## src/rtl/aww_types_pkg.sv

```systemverilog
// Shared types for the register-chain pipeline: per-stage control and counter ops.
package aww_types_pkg;

    typedef struct packed {
        logic hold;
        logic flush;
    } stage_ctrl_t;

    typedef enum logic [1:0] {
        CNT_KEEP = 2'd0,
        CNT_INC  = 2'd1,
        CNT_CLR  = 2'd2
    } cnt_op_t;

    // Clear beats increment so software can zero a counter under any traffic.
    function automatic cnt_op_t cnt_op(input logic clr, input logic inc);
        if (clr)      return CNT_CLR;
        else if (inc) return CNT_INC;
        else          return CNT_KEEP;
    endfunction

endpackage

```

## src/rtl/pipe_stage.sv

```systemverilog
// One pipeline slot: valid + payload register with flush, hold and capture.
module pipe_stage
    import aww_types_pkg::*;
#(
    parameter int WIDTH = 32
) (
    input  logic             CLK,
    input  logic             nRST,
    input  stage_ctrl_t      ctrl,
    input  logic             cap,
    input  logic             d_valid,
    input  logic [WIDTH-1:0] d_data,
    output logic             q_valid,
    output logic [WIDTH-1:0] q_data
);

    // Flush outranks capture: anything arriving this cycle is dropped.
    always_ff @(posedge CLK or negedge nRST) begin
        if (!nRST) begin
            q_valid <= 1'b0;
            q_data  <= '0;
        end else if (ctrl.flush) begin
            q_valid <= 1'b0;
            q_data  <= '0;
        end else if (cap && !ctrl.hold) begin
            q_valid <= d_valid;
            q_data  <= d_data;
        end
    end

endmodule

```

## src/rtl/pipe_reg_chain.sv

```systemverilog
// Elastic register chain with per-stage hold/flush, bubble collapse and perf counters.
module pipe_reg_chain
    import aww_types_pkg::*;
#(
    parameter int NSTAGE = 4,
    parameter int WIDTH  = 32,
    parameter int CNTW   = 16
) (
    input  logic                     CLK,
    input  logic                     nRST,
    input  logic                     freeze,
    input  logic                     in_valid,
    input  logic [WIDTH-1:0]         in_data,
    output logic                     in_ready,
    input  logic [NSTAGE-1:0]        stage_hold,
    input  logic [NSTAGE-1:0]        stage_flush,
    input  logic                     out_ready,
    output logic [NSTAGE-1:0]        stg_valid,
    output logic [NSTAGE*WIDTH-1:0]  stg_data,
    output logic                     out_valid,
    input  logic                     cnt_clr,
    output logic [CNTW-1:0]          bubble_cnt,
    output logic [CNTW-1:0]          stall_cnt
);

    logic [NSTAGE-1:0]             accept, move;
    logic [NSTAGE-1:0]             up_valid;
    logic [NSTAGE-1:0][WIDTH-1:0]  up_data, stg_q;

    // Ready ripples combinationally from the output back to stage 0.
    always_comb begin
        accept = '0;
        move   = '0;
        move[NSTAGE-1]   = stg_valid[NSTAGE-1] & out_ready & ~stage_hold[NSTAGE-1];
        accept[NSTAGE-1] = ~freeze & ~stage_hold[NSTAGE-1] & (~stg_valid[NSTAGE-1] | move[NSTAGE-1]);
        for (int i = NSTAGE-2; i >= 0; i--) begin
            move[i]   = stg_valid[i] & accept[i+1];
            accept[i] = ~freeze & ~stage_hold[i] & (~stg_valid[i] | move[i]);
        end
    end

    assign in_ready  = accept[0];
    assign out_valid = stg_valid[NSTAGE-1];
    assign up_valid  = {stg_valid[NSTAGE-2:0], in_valid};
    assign up_data   = {stg_q[NSTAGE-2:0], in_data};
    assign stg_data  = stg_q;

    for (genvar g = 0; g < NSTAGE; g++) begin : g_stage
        stage_ctrl_t ctrl;
        assign ctrl.hold  = stage_hold[g] | freeze;
        assign ctrl.flush = stage_flush[g] & ~freeze;

        pipe_stage #(.WIDTH(WIDTH)) u_stage (
            .CLK     (CLK),
            .nRST    (nRST),
            .ctrl    (ctrl),
            .cap     (accept[g]),
            .d_valid (up_valid[g]),
            .d_data  (up_data[g]),
            .q_valid (stg_valid[g]),
            .q_data  (stg_q[g])
        );
    end

    cnt_op_t bubble_op, stall_op;
    assign bubble_op = cnt_op(cnt_clr, ~freeze & ~out_valid);
    assign stall_op  = cnt_op(cnt_clr, ~freeze & out_valid &
                                       (~out_ready | stage_hold[NSTAGE-1]));

    always_ff @(posedge CLK or negedge nRST) begin
        if (!nRST) begin
            bubble_cnt <= '0;
            stall_cnt  <= '0;
        end else begin
            case (bubble_op)
                CNT_CLR: bubble_cnt <= '0;
                CNT_INC: if (bubble_cnt != '1) bubble_cnt <= bubble_cnt + CNTW'(1);
                default: ;
            endcase
            case (stall_op)
                CNT_CLR: stall_cnt <= '0;
                CNT_INC: if (stall_cnt != '1) stall_cnt <= stall_cnt + CNTW'(1);
                default: ;
            endcase
        end
    end

endmodule
```

## config.mk

```make
export PLATFORM = ihp-sg13g2
export DESIGN_NAME = pipe_reg_chain
export DESIGN_NICKNAME = d
export VERILOG_FILES = /design/src/rtl/aww_types_pkg.sv /design/src/rtl/pipe_stage.sv /design/src/rtl/pipe_reg_chain.sv
export SDC_FILE = /design/constraint.sdc
export NUM_CORES = 1
export LEC_CHECK = 0
export ABC_AREA = 1
export BUFFER_PORTS_ARGS = -buffer_cell sg13g2_buf_2
export CAP_MARGIN = 20
export CORE_ASPECT_RATIO = 1.4
export CORE_MARGIN = 20
export CORE_UTILIZATION = 45
export DETAILED_ROUTE_END_ITERATION = 8
export PLACE_DENSITY_LB_ADDON = 0.3
export SYNTH_ARGS = -nofsm -noshare
export SYNTH_HDL_FRONTEND = slang
export SYNTH_SLANG_ARGS = --single-unit
```

## constraint.sdc

```tcl
create_clock -name CLK -period 2.11 [get_ports CLK]
set_input_delay 0.5275 -clock CLK [delete_from_list [all_inputs] [get_ports CLK]]
set_output_delay 0.5275 -clock CLK [all_outputs]
set_load 0.02 [all_outputs]
```

==> impl_metrics.ini, run 1 <==
[clock_tree]
clock_sink_count = 164
tritoncts = done
hold_buffers = 0
later_pin_clock_latency_in_the_skew_report_ns = 0.37
cts.htree.levels = 5
cts_buffers = 49
clk_pin_slew_ns = 0.03
cts-root-buf = sg13g2_buf_8
cts_buffer_depth = 3

[global_route]
number_of_global_route_vias_before_repair = 5885
number_of_antenna_violations_at_the_first_check_in_global_routing = 0
grt.total_usage = 0.0798
grt_max_degree = 17
globalRoute.totalOverflow = 0
first_pass_grt_wire_length_mm = 39.9

[sta]
pins_over_their_fanout_limit = 1
final.setup_skew_ns = 0.0180
setup_slack_ns = 0.0694
report.final.slew_viol_count = 0
setup_repair_after_global_routing_missed_its_margin = yes
timing.fmax_mhz = 490
finalSetupViolations = 0
slew-limit-headroom = 0.843
max_slew.worst_pin.slew_ns = 0.393
hold_violations = 0
finalCritPeriodShare = 0.967
finalWorstPathRequiredPeriod_ns = 2.04

[critical_path]
timing.critical_path.cells = buf_8, inv_2, a21o_1, nand3b_1, a21oi_1, nand2b_1, a21oi_2, nand2b_1, nand2_2, nand2_2, inv_2, buf_8
criticalPathCategory = in -> out
critPathRequiredTime_ns = 1.58
reg2regPathDepth = 14
timing.reg2reg.setup_slack_ns = 0.32
startpoint_type = primary input
critPathMaxStageDelay_ns = 0.14
timing.rr.end = stall_cnt[3]$_DFFE_PN0P_
critPathSlowestCell = sg13g2_nand2b_1
crit-reg2reg-launch = stall_cnt[0]$_DFFE_PN0P_
setup.worst_path.start = stage_hold[3]
timing.critical_path.fanout_max = 3
arrival_ns = 1.51
worstSetupEndpointType = output port

[yosys]
synth_commonest_cells = sg13g2_nand2_1 (183), sg13g2_inv_1 (170), sg13g2_dfrbpq_1 (164)
post-synth-top-area-cell = sg13g2_dfrbpq_1
synth_area_per_cell_um2 = 16.0
synth_fp_nets = 856
synth-seq-cells = 164
yosysMostFrequentCell = sg13g2_nand2_1
synth_ff_type = sg13g2_dfrbpq_1
yosysSeqAreaShare = 0.618
yosysUniqueCellTypes = 20
syn_area_um2 = 13000
post_synth_main_area_contributors = sg13g2_dfrbpq_1 (62%), sg13g2_nand2_1 (10%), sg13g2_o21ai_1 (9.7%)
synthDominantCellAreaShare = 0.618
ys.warnings.count = 1
synthCells = 810

[placement]
placement.setup.worst_slack_ns = -0.0504
port_buffers = 211
hpwl_detailed_mm = 21.3
gpl.final_weighted_congestion = 0.561

[die]
n_tap_cell = 0
design.die.area_um2 = 44300
rows = 52
initial_core_utilization = 0.462
num_io_pins = 212
core_footprint_um2 = 28100
floorplan.die.width_um = 184
dieHeight_um = 241

[outcome]
violations_in_the_final_reports = fanout limit
status = finished, violations left

[power]
power.switching_fraction = 0.160
internal_power_mw = 6.74
power_mw = 8.02
ir_drop_mv = 7.42
total_switching_power_mw = 1.28
comb_power_share = 0.049
leakagePower_nw = 809
pwr-share-seq = 0.546
p_per_area_nw_per_um2 = 470
proportion_of_power_drawn_by_the_clock_network = 0.405

[cells_and_area]
num_antenna_cells = 0
post_route_cells_drive_above_1_share = 0.284
finish.net_count = 1176
synthToLayoutAreaGrowth_pct = 31.2
postLayoutCoreUtil = 0.607

[min_path]
worst_hold_path_type = reg -> reg
worst_hold_path.num_cells = 2
hold_end = g_stage[3].u_stage.q_data[31]$_DFFE_PN0P_
worst_hold_path_startpoint = g_stage[3].u_stage.q_data[31]$_DFFE_PN0P_

[drt]
drt_wl_total_mm = 26.5
firstDrtPassIters = 4
dr.first_iter.drc_count = 277
num_vias = 5820
remaining_antenna_violation_count_after_routing = 0
drcViolationCount = 0
avgViaCountPerCell = 5.14
drt-wirelength-per-cell_um = 23.4

[job]
maxCapViolations = 0
## area by class of cell
cell class	instances	area, um^2
Sequential cell	164	8040
Clock inverter	4	21.8
Timing Repair Buffer	307	2830
Clock buffer	49	1500
Multi-Input combinational cell	438	3730
Fill cell	1464	11100
Inverter	170	931
## cells by family after synthesis
family | Yosys count | synth area share
flip-flops | 164 | 0.618
AO/OA/AOI/OAI | 146 | 0.102
buffers and inverters | 208 | 0.0956
AND/OR/NAND/NOR | 291 | 0.183
XOR/XNOR | 1 | 0.00112
## layout by cell type (no fill, tap or decap), types with 2 or more instances in the layout
| master | synthesis | layout |
|---|---|---|
| sg13g2_a21oi_1 | 6 | 5 |
| sg13g2_buf_1 | 34 | 71 |
| sg13g2_buf_16 | 0 | 16 |
| sg13g2_buf_2 | 1 | 223 |
| sg13g2_buf_4 | 1 | 2 |
| sg13g2_buf_8 | 2 | 44 |
| sg13g2_dfrbpq_1 | 164 | 163 |
| sg13g2_inv_1 | 170 | 171 |
| sg13g2_inv_2 | 0 | 3 |
| sg13g2_nand2_1 | 183 | 181 |
| sg13g2_nand2_2 | 23 | 25 |
| sg13g2_nand2b_1 | 16 | 16 |
| sg13g2_nand3_1 | 44 | 44 |
| sg13g2_nand3b_1 | 2 | 2 |
| sg13g2_nand4_1 | 2 | 2 |
| sg13g2_nor2_1 | 12 | 12 |
| sg13g2_nor2_2 | 2 | 2 |
| sg13g2_nor3_1 | 2 | 2 |
| sg13g2_nor3_2 | 5 | 5 |
| sg13g2_o21ai_1 | 139 | 139 |
## state kept, by name, indices dropped and copies added, names as in the netlist
name                     count
g_stage.u_stage.q_data     128
stall_cnt                   16
bubble_cnt                  16
g_stage.u_stage.q_valid      4
## worst max path at each step
stage	end	slack, ns	cells past startpoint
2_1_floorplan	in_ready	0.26	10
3_3_place_gp	g_stage[0].u_stage.q_data[3]$_DFFE_PN0P_	-0.01	14
3_5_place_dp	g_stage[0].u_stage.q_data[21]$_DFFE_PN0P_	-0.05	14
4_1_cts	in_ready	0.02	11
5_1_grt	in_ready	-0.04	11
6_report	in_ready	0.07	12
## through the flow
step                      TNS, ns  hold WS [ns]  area, um^2  instances
after CTS                       0         0.288       17000       1126
final                           0         0.296       17100       1132
after detailed placement   -0.521         0.289       15400       1073
after global routing      -0.0391         0.250       17100       1132
after global placement     -0.176         0.285       15400       1073
after floorplan                 0         0.286       13000        810
## critical path: cells and delay by family
family | cells | cell delay, ns
AND/OR/NAND/NOR | 5 | 0.47
AO/OA/AOI/OAI | 3 | 0.31
buffers and inverters | 4 | 0.20
## per-layer routing
layer / wire length, um / vias to the layer above / part of all wire / global-route usage
Metal3: 11600 / 91 / 0.44 / 0.125
Metal1: - / 3265 / - / -
Metal4: 676 / 0 / 0.025 / 0.00152
Metal5: 0 / - / 0 / 0
Metal2: 14200 / 2464 / 0.54 / 0.202
## power by group through the flow
stage / Combinational, mW / Sequential (mW) / Clock [mW]
6_report: 0.393 / 4.38 / 3.25
4_1_cts: 0.394 / 4.38 / 3.29
2_1_floorplan: 0.124 / 4.46 / 0
3_5_place_dp: 0.393 / 4.41 / 0
3_3_place_gp: 0.388 / 4.41 / 0
5_1_grt: 0.433 / 4.39 / 3.43
## timing repair
item | in CTS | in global routing
setup buffers | 0 | 6
resized for setup | 0 | 9
setup endpoints to repair | 0 | 2
No activity file was read; power rests on OpenSTA's default activity.
==> run 2: changes to the inputs <==
--- a/config.mk
+++ b/config.mk
@@ -8,9 +8,11 @@
 export ABC_AREA = 1
 export BUFFER_PORTS_ARGS = -buffer_cell sg13g2_buf_2
 export CAP_MARGIN = 20
+export CELL_PAD_IN_SITES_DETAIL_PLACEMENT = 0
+export CELL_PAD_IN_SITES_GLOBAL_PLACEMENT = 1
 export CORE_ASPECT_RATIO = 1.4
 export CORE_MARGIN = 20
-export CORE_UTILIZATION = 45
+export CORE_UTILIZATION = 41
 export DETAILED_ROUTE_END_ITERATION = 8
 export PLACE_DENSITY_LB_ADDON = 0.3
 export SYNTH_ARGS = -nofsm -noshare
==> impl_metrics.ini, run 2 (synthesis results as in run 1) <==
[drt]
drt_wl_total_mm = 28.5
drcViolationCount = 0
avgViaCountPerCell = 5.17
drt-wirelength-per-cell_um = 25.3
dr.first_iter.drc_count = 237
firstDrtPassIters = 4
num_vias = 5834
remaining_antenna_violation_count_after_routing = 0

[sta]
max_slew.worst_pin.slew_ns = 0.388
finalWorstPathRequiredPeriod_ns = 2.04
final.hold.worst_slack_ns = 0.292
finalCritPeriodShare = 0.967
setup_slack_ns = 0.0689
slew-limit-headroom = 0.845
report.final.slew_viol_count = 0
final.setup_skew_ns = 0.00944
setup-tns-final_ns = 0
hold_violations = 0
finalSetupViolations = 0
timing.fmax_mhz = 490
pins_over_their_fanout_limit = 1

[outcome]
status = finished, violations left
violations_in_the_final_reports = fanout limit

[power]
ir_drop_mv = 3.97
p_per_area_nw_per_um2 = 473
power_mw = 8.06
leakagePower_nw = 1000

[clock_tree]
cts.htree.levels = 5
clk_pin_slew_ns = 0.03
cts_buffers = 49
tritoncts = done
cts-root-buf = sg13g2_buf_8
cts_buffer_depth = 3
later_pin_clock_latency_in_the_skew_report_ns = 0.37
clock_sink_count = 164

[global_route]
grt.total_usage = 0.0801
grt_max_degree = 17
number_of_antenna_violations_at_the_first_check_in_global_routing = 0
number_of_global_route_vias_before_repair = 6102
first_pass_grt_wire_length_mm = 42.8
globalRoute.totalOverflow = 0

[placement]
placement.setup.worst_slack_ns = 0.0330
dp_cells = 1073
hpwl_detailed_mm = 22.7
gpl.final_weighted_congestion = 0.540
port_buffers = 211
dpl_cell_area_um2 = 15500

[critical_path]
worstSetupEndpointType = output port
timing.critical_path.fanout_max = 3
startpoint_type = primary input
criticalPathCategory = in -> out
arrival_ns = 1.51
critPathRequiredTime_ns = 1.58

[die]
rows = 55
n_tap_cell = 0
design.die.area_um2 = 47700
num_io_pins = 212
core_footprint_um2 = 31200
dieHeight_um = 251
floorplan.die.width_um = 190
initial_core_utilization = 0.416

[cells_and_area]
highest_count_cells_in_the_layout_ignoring_fill_and_taps = sg13g2_buf_2 (222), sg13g2_nand2_1 (181), sg13g2_inv_1 (171)
largest_register_ffs = 128
top_register = g_stage.u_stage.q_data
reg_top3 = g_stage.u_stage.q_data: 128 flops, bubble_cnt: 16 flops, stall_cnt: 16 flops
synthToLayoutAreaGrowth_pct = 31.0
post_route_cells_drive_above_1_share = 0.285
finish.net_count = 1172
finish.cell_count_without_fillers = 1128
num_antenna_cells = 0
final_design_instance_area_without_fill_um2 = 17000
postLayoutCoreUtil = 0.545
final_common_cell = sg13g2_buf_2

[min_path]
worst_hold_path_type = reg -> reg

[job]
maxCapViolations = 0
-- run 2: power breakdown --
group | internal (mW) | switching [mW]
sequential | 4.33 | 0.0427
clock | 2.25 | 1.02
combinational | 0.151 | 0.253
-- run 2: layout make-up --
class                      instances  area (um^2)
sequential                       164         8040
clock buffer                      49         1500
clock inverter                     4         21.8
multi-input combinational        438         3730
inverter                         170          931
fill                            1757        14200
timing repair buffer             303         2800
-- run 2: repair_timing --
item | in CTS | in global routing
endpoints found under the setup margin | 0 | 1
setup buffers | 0 | 2
gates resized for setup | 0 | 8
hold buffers | 0 | 0
-- run 2: final timing paths --
check / slack [ns] / cells past startpoint / start / to
setup / recovery: 0.07 / 12 / stage_hold[3] / in_ready
hold / removal: 0.29 / 2 / g_stage[1].u_stage.q_data[8]$_DFFE_PN0P_ / g_stage[2].u_stage.q_data[8]$_DFFE_PN0P_
setup reg to reg: 0.34 / 13 / stall_cnt[0]$_DFFE_PN0P_ / stall_cnt[1]$_DFFE_PN0P_
hold reg to reg: 0.29 / 2 / g_stage[1].u_stage.q_data[8]$_DFFE_PN0P_ / g_stage[2].u_stage.q_data[8]$_DFFE_PN0P_
max in group asynchronous: 1.02 / 4 / nRST / g_stage[2].u_stage.q_data[5]$_DFFE_PN0P_
min in group asynchronous: 0.59 / 2 / nRST / g_stage[1].u_stage.q_data[9]$_DFFE_PN0P_
-- run 2: critical path, cell delays in order --
cell and delay [ns]:
sg13g2_buf_2 0.06, sg13g2_inv_2 0.03, sg13g2_a21o_1 0.13, sg13g2_nand3b_1 0.13
sg13g2_a21oi_1 0.11, sg13g2_nand2b_1 0.09, sg13g2_a21oi_2 0.07, sg13g2_nand2b_1 0.12
sg13g2_nand2_2 0.06, sg13g2_nand2_2 0.06, sg13g2_inv_2 0.04, sg13g2_buf_8 0.07
-- run 2: routing by layer --
layer   part of all wire  track usage  vias up  routed length [um]
Metal1                 -            -     3253                   -
Metal2              0.55        0.207     2526               15800
Metal3              0.43        0.124       55               12400
Metal4             0.013            0        0                 377
Metal5                 0            0        -                   0
==> run 3: changes to the inputs <==
--- a/config.mk
+++ b/config.mk
@@ -8,11 +8,11 @@
 export ABC_AREA = 1
 export BUFFER_PORTS_ARGS = -buffer_cell sg13g2_buf_2
 export CAP_MARGIN = 20
-export CELL_PAD_IN_SITES_DETAIL_PLACEMENT = 0
-export CELL_PAD_IN_SITES_GLOBAL_PLACEMENT = 1
+export CELL_PAD_IN_SITES_DETAIL_PLACEMENT = 1
+export CELL_PAD_IN_SITES_GLOBAL_PLACEMENT = 2
 export CORE_ASPECT_RATIO = 1.4
 export CORE_MARGIN = 20
-export CORE_UTILIZATION = 41
+export CORE_UTILIZATION = 34
 export DETAILED_ROUTE_END_ITERATION = 8
 export PLACE_DENSITY_LB_ADDON = 0.3
 export SYNTH_ARGS = -nofsm -noshare
==> impl_metrics.ini, run 3 (synthesis results as in run 1) <==
[min_path]
worst_hold_path_type = reg -> reg
worst_hold_path.num_cells = 2

[sta]
hold_violations = 0
finalCritPeriodShare = 0.959
finalSetupViolations = 0
final.setup_skew_ns = 0.00467
pins_over_their_fanout_limit = 1
max_slew.worst_pin.slew_ns = 0.548
finalWorstPathRequiredPeriod_ns = 2.02
report.final.slew_viol_count = 0
timing.fmax_mhz = 494
slew-limit-headroom = 0.782
final.hold.worst_slack_ns = 0.294

[clock_tree]
cts_buffer_depth = 3
clk_pin_slew_ns = 0.02
cts_buffers = 49
hold_buffers = 0
later_pin_clock_latency_in_the_skew_report_ns = 0.37
cts.htree.levels = 5
tritoncts = done
cts-root-buf = sg13g2_buf_8
clock_sink_count = 164

[critical_path]
criticalPathCategory = in -> out
timing.critical_path.cells = buf_2, inv_1, a21o_1, nand3b_1, a21oi_2, nand2b_1, a21oi_2, nand2b_1, nand2_1, nand2_2, inv_2, buf_8
critPathRequiredTime_ns = 1.58
arrival_ns = 1.50
reg2regPathDepth = 13
critPathSlowestCell = sg13g2_nand3b_1
cell_class_contributing_the_biggest_share_of_worst_path_delay = simple AND/OR/NAND/NOR gates
startpoint_type = primary input
timing.critical_path.fanout_max = 2
worstSetupEndpointType = output port
critical_path.n_buffers_inverters = 4
critPathMaxStageDelay_ns = 0.12
crit_cells = 12

[drt]
firstDrtPassIters = 4
drcViolationCount = 0
num_vias = 5941
avgViaCountPerCell = 5.24
dr.first_iter.drc_count = 241
drt-wirelength-per-cell_um = 27.9
drt_wl_total_mm = 31.6
remaining_antenna_violation_count_after_routing = 0

[die]
n_tap_cell = 0
rows = 60
design.die.area_um2 = 55700
core_footprint_um2 = 37300
num_io_pins = 212
initial_core_utilization = 0.348
dieHeight_um = 271
floorplan.die.width_um = 205

[placement]
hpwl_detailed_mm = 25.5
gpl.final_weighted_congestion = 0.561
dpl_cell_area_um2 = 15400
port_buffers = 211

[global_route]
globalRoute.totalOverflow = 0
number_of_antenna_violations_at_the_first_check_in_global_routing = 0
number_of_global_route_vias_before_repair = 6647
grt_max_degree = 17
first_pass_grt_wire_length_mm = 47.9
grt.total_usage = 0.0763

[power]
p_per_area_nw_per_um2 = 474
ir_drop_mv = 6.64
leakagePower_nw = 1270

[cells_and_area]
top_register = g_stage.u_stage.q_data
synthToLayoutAreaGrowth_pct = 30.9
final_common_cell = sg13g2_buf_2
final_design_instance_area_without_fill_um2 = 17000
largest_register_ffs = 128
highest_count_cells_in_the_layout_ignoring_fill_and_taps = sg13g2_buf_2 (226), sg13g2_nand2_1 (182), sg13g2_inv_1 (172)
reg_top3 = g_stage.u_stage.q_data: 128 flops, bubble_cnt: 16 flops, stall_cnt: 16 flops
post_route_cells_drive_above_1_share = 0.283
num_antenna_cells = 0
finish.net_count = 1177

[outcome]
violations_in_the_final_reports = fanout limit
status = finished, violations left

[job]
maxCapViolations = 0
## run 3: cell types whose count changed in the layout (fill, tap and decap cells not counted), sizes merged
| cell | delta |
|---|---|
| buf | +5 |
## run 3: area by class of cell
class / instances / area, um^2
fill: 2607 / 20300
clock buffer: 49 / 1500
timing repair buffer: 308 / 2790
clock inverter: 4 / 21.8
multi-input combinational: 438 / 3740
sequential: 164 / 8040
inverter: 170 / 929
## run 3: final timing paths
| kind | startpoint | to | slack (ns) |
|---|---|---|---|
| setup / recovery | stage_hold[3] | in_ready | 0.09 |
| hold / removal | stall_cnt[4]$_DFFE_PN0P_ | stall_cnt[4]$_DFFE_PN0P_ | 0.29 |
| setup reg to reg | stall_cnt[0]$_DFFE_PN0P_ | stall_cnt[8]$_DFFE_PN0P_ | 0.33 |
| hold reg to reg | stall_cnt[4]$_DFFE_PN0P_ | stall_cnt[4]$_DFFE_PN0P_ | 0.29 |
| max in group asynchronous | nRST | bubble_cnt[14]$_DFFE_PN0P_ | 1.06 |
| min in group asynchronous | nRST | g_stage[0].u_stage.q_data[0]$_DFFE_PN0P_ | 0.42 |
## run 3: power by group
group	switching [mW]	internal, mW
clock network	1.02	2.25
logic	0.258	0.145
registers	0.0463	4.33
## run 3: through the flow
step | total power, mW | std cells | worst slack, ns | util | TNS, ns
floorplan | 4.58 | 810 | 0.256 | - | 0
global placement | 4.82 | 1076 | 0.00499 | 0.413 | 0
detailed placement | 4.82 | 1076 | -0.0500 | 0.413 | -0.347
CTS | 8.12 | 1129 | 0.0201 | 0.454 | 0
global route | 8.29 | 1133 | -0.00147 | 0.456 | -0.00147
finish | 8.06 | 1133 | 0.0861 | 0.456 | 0
## run 3: tightest hold or removal path: stages, from the launching register on
cell	delay, ns
sg13g2_dfrbpq_1	0.18
sg13g2_nand2_1	0.04
sg13g2_nand2_1	0.04
## run 3: what timing repair did
action,CTS,global route
gates resized for setup,2,5
pin swaps,0,3
endpoints found under the setup margin,1,1
setup buffers,0,4
## run 3: per-layer routing
layer,vias up,global-route usage,wire [um]
Metal1,3273,-,-
Metal2,2649,0.192,17700
Metal3,19,0.121,13800
Metal4,0,0,94
Metal5,-,0,0
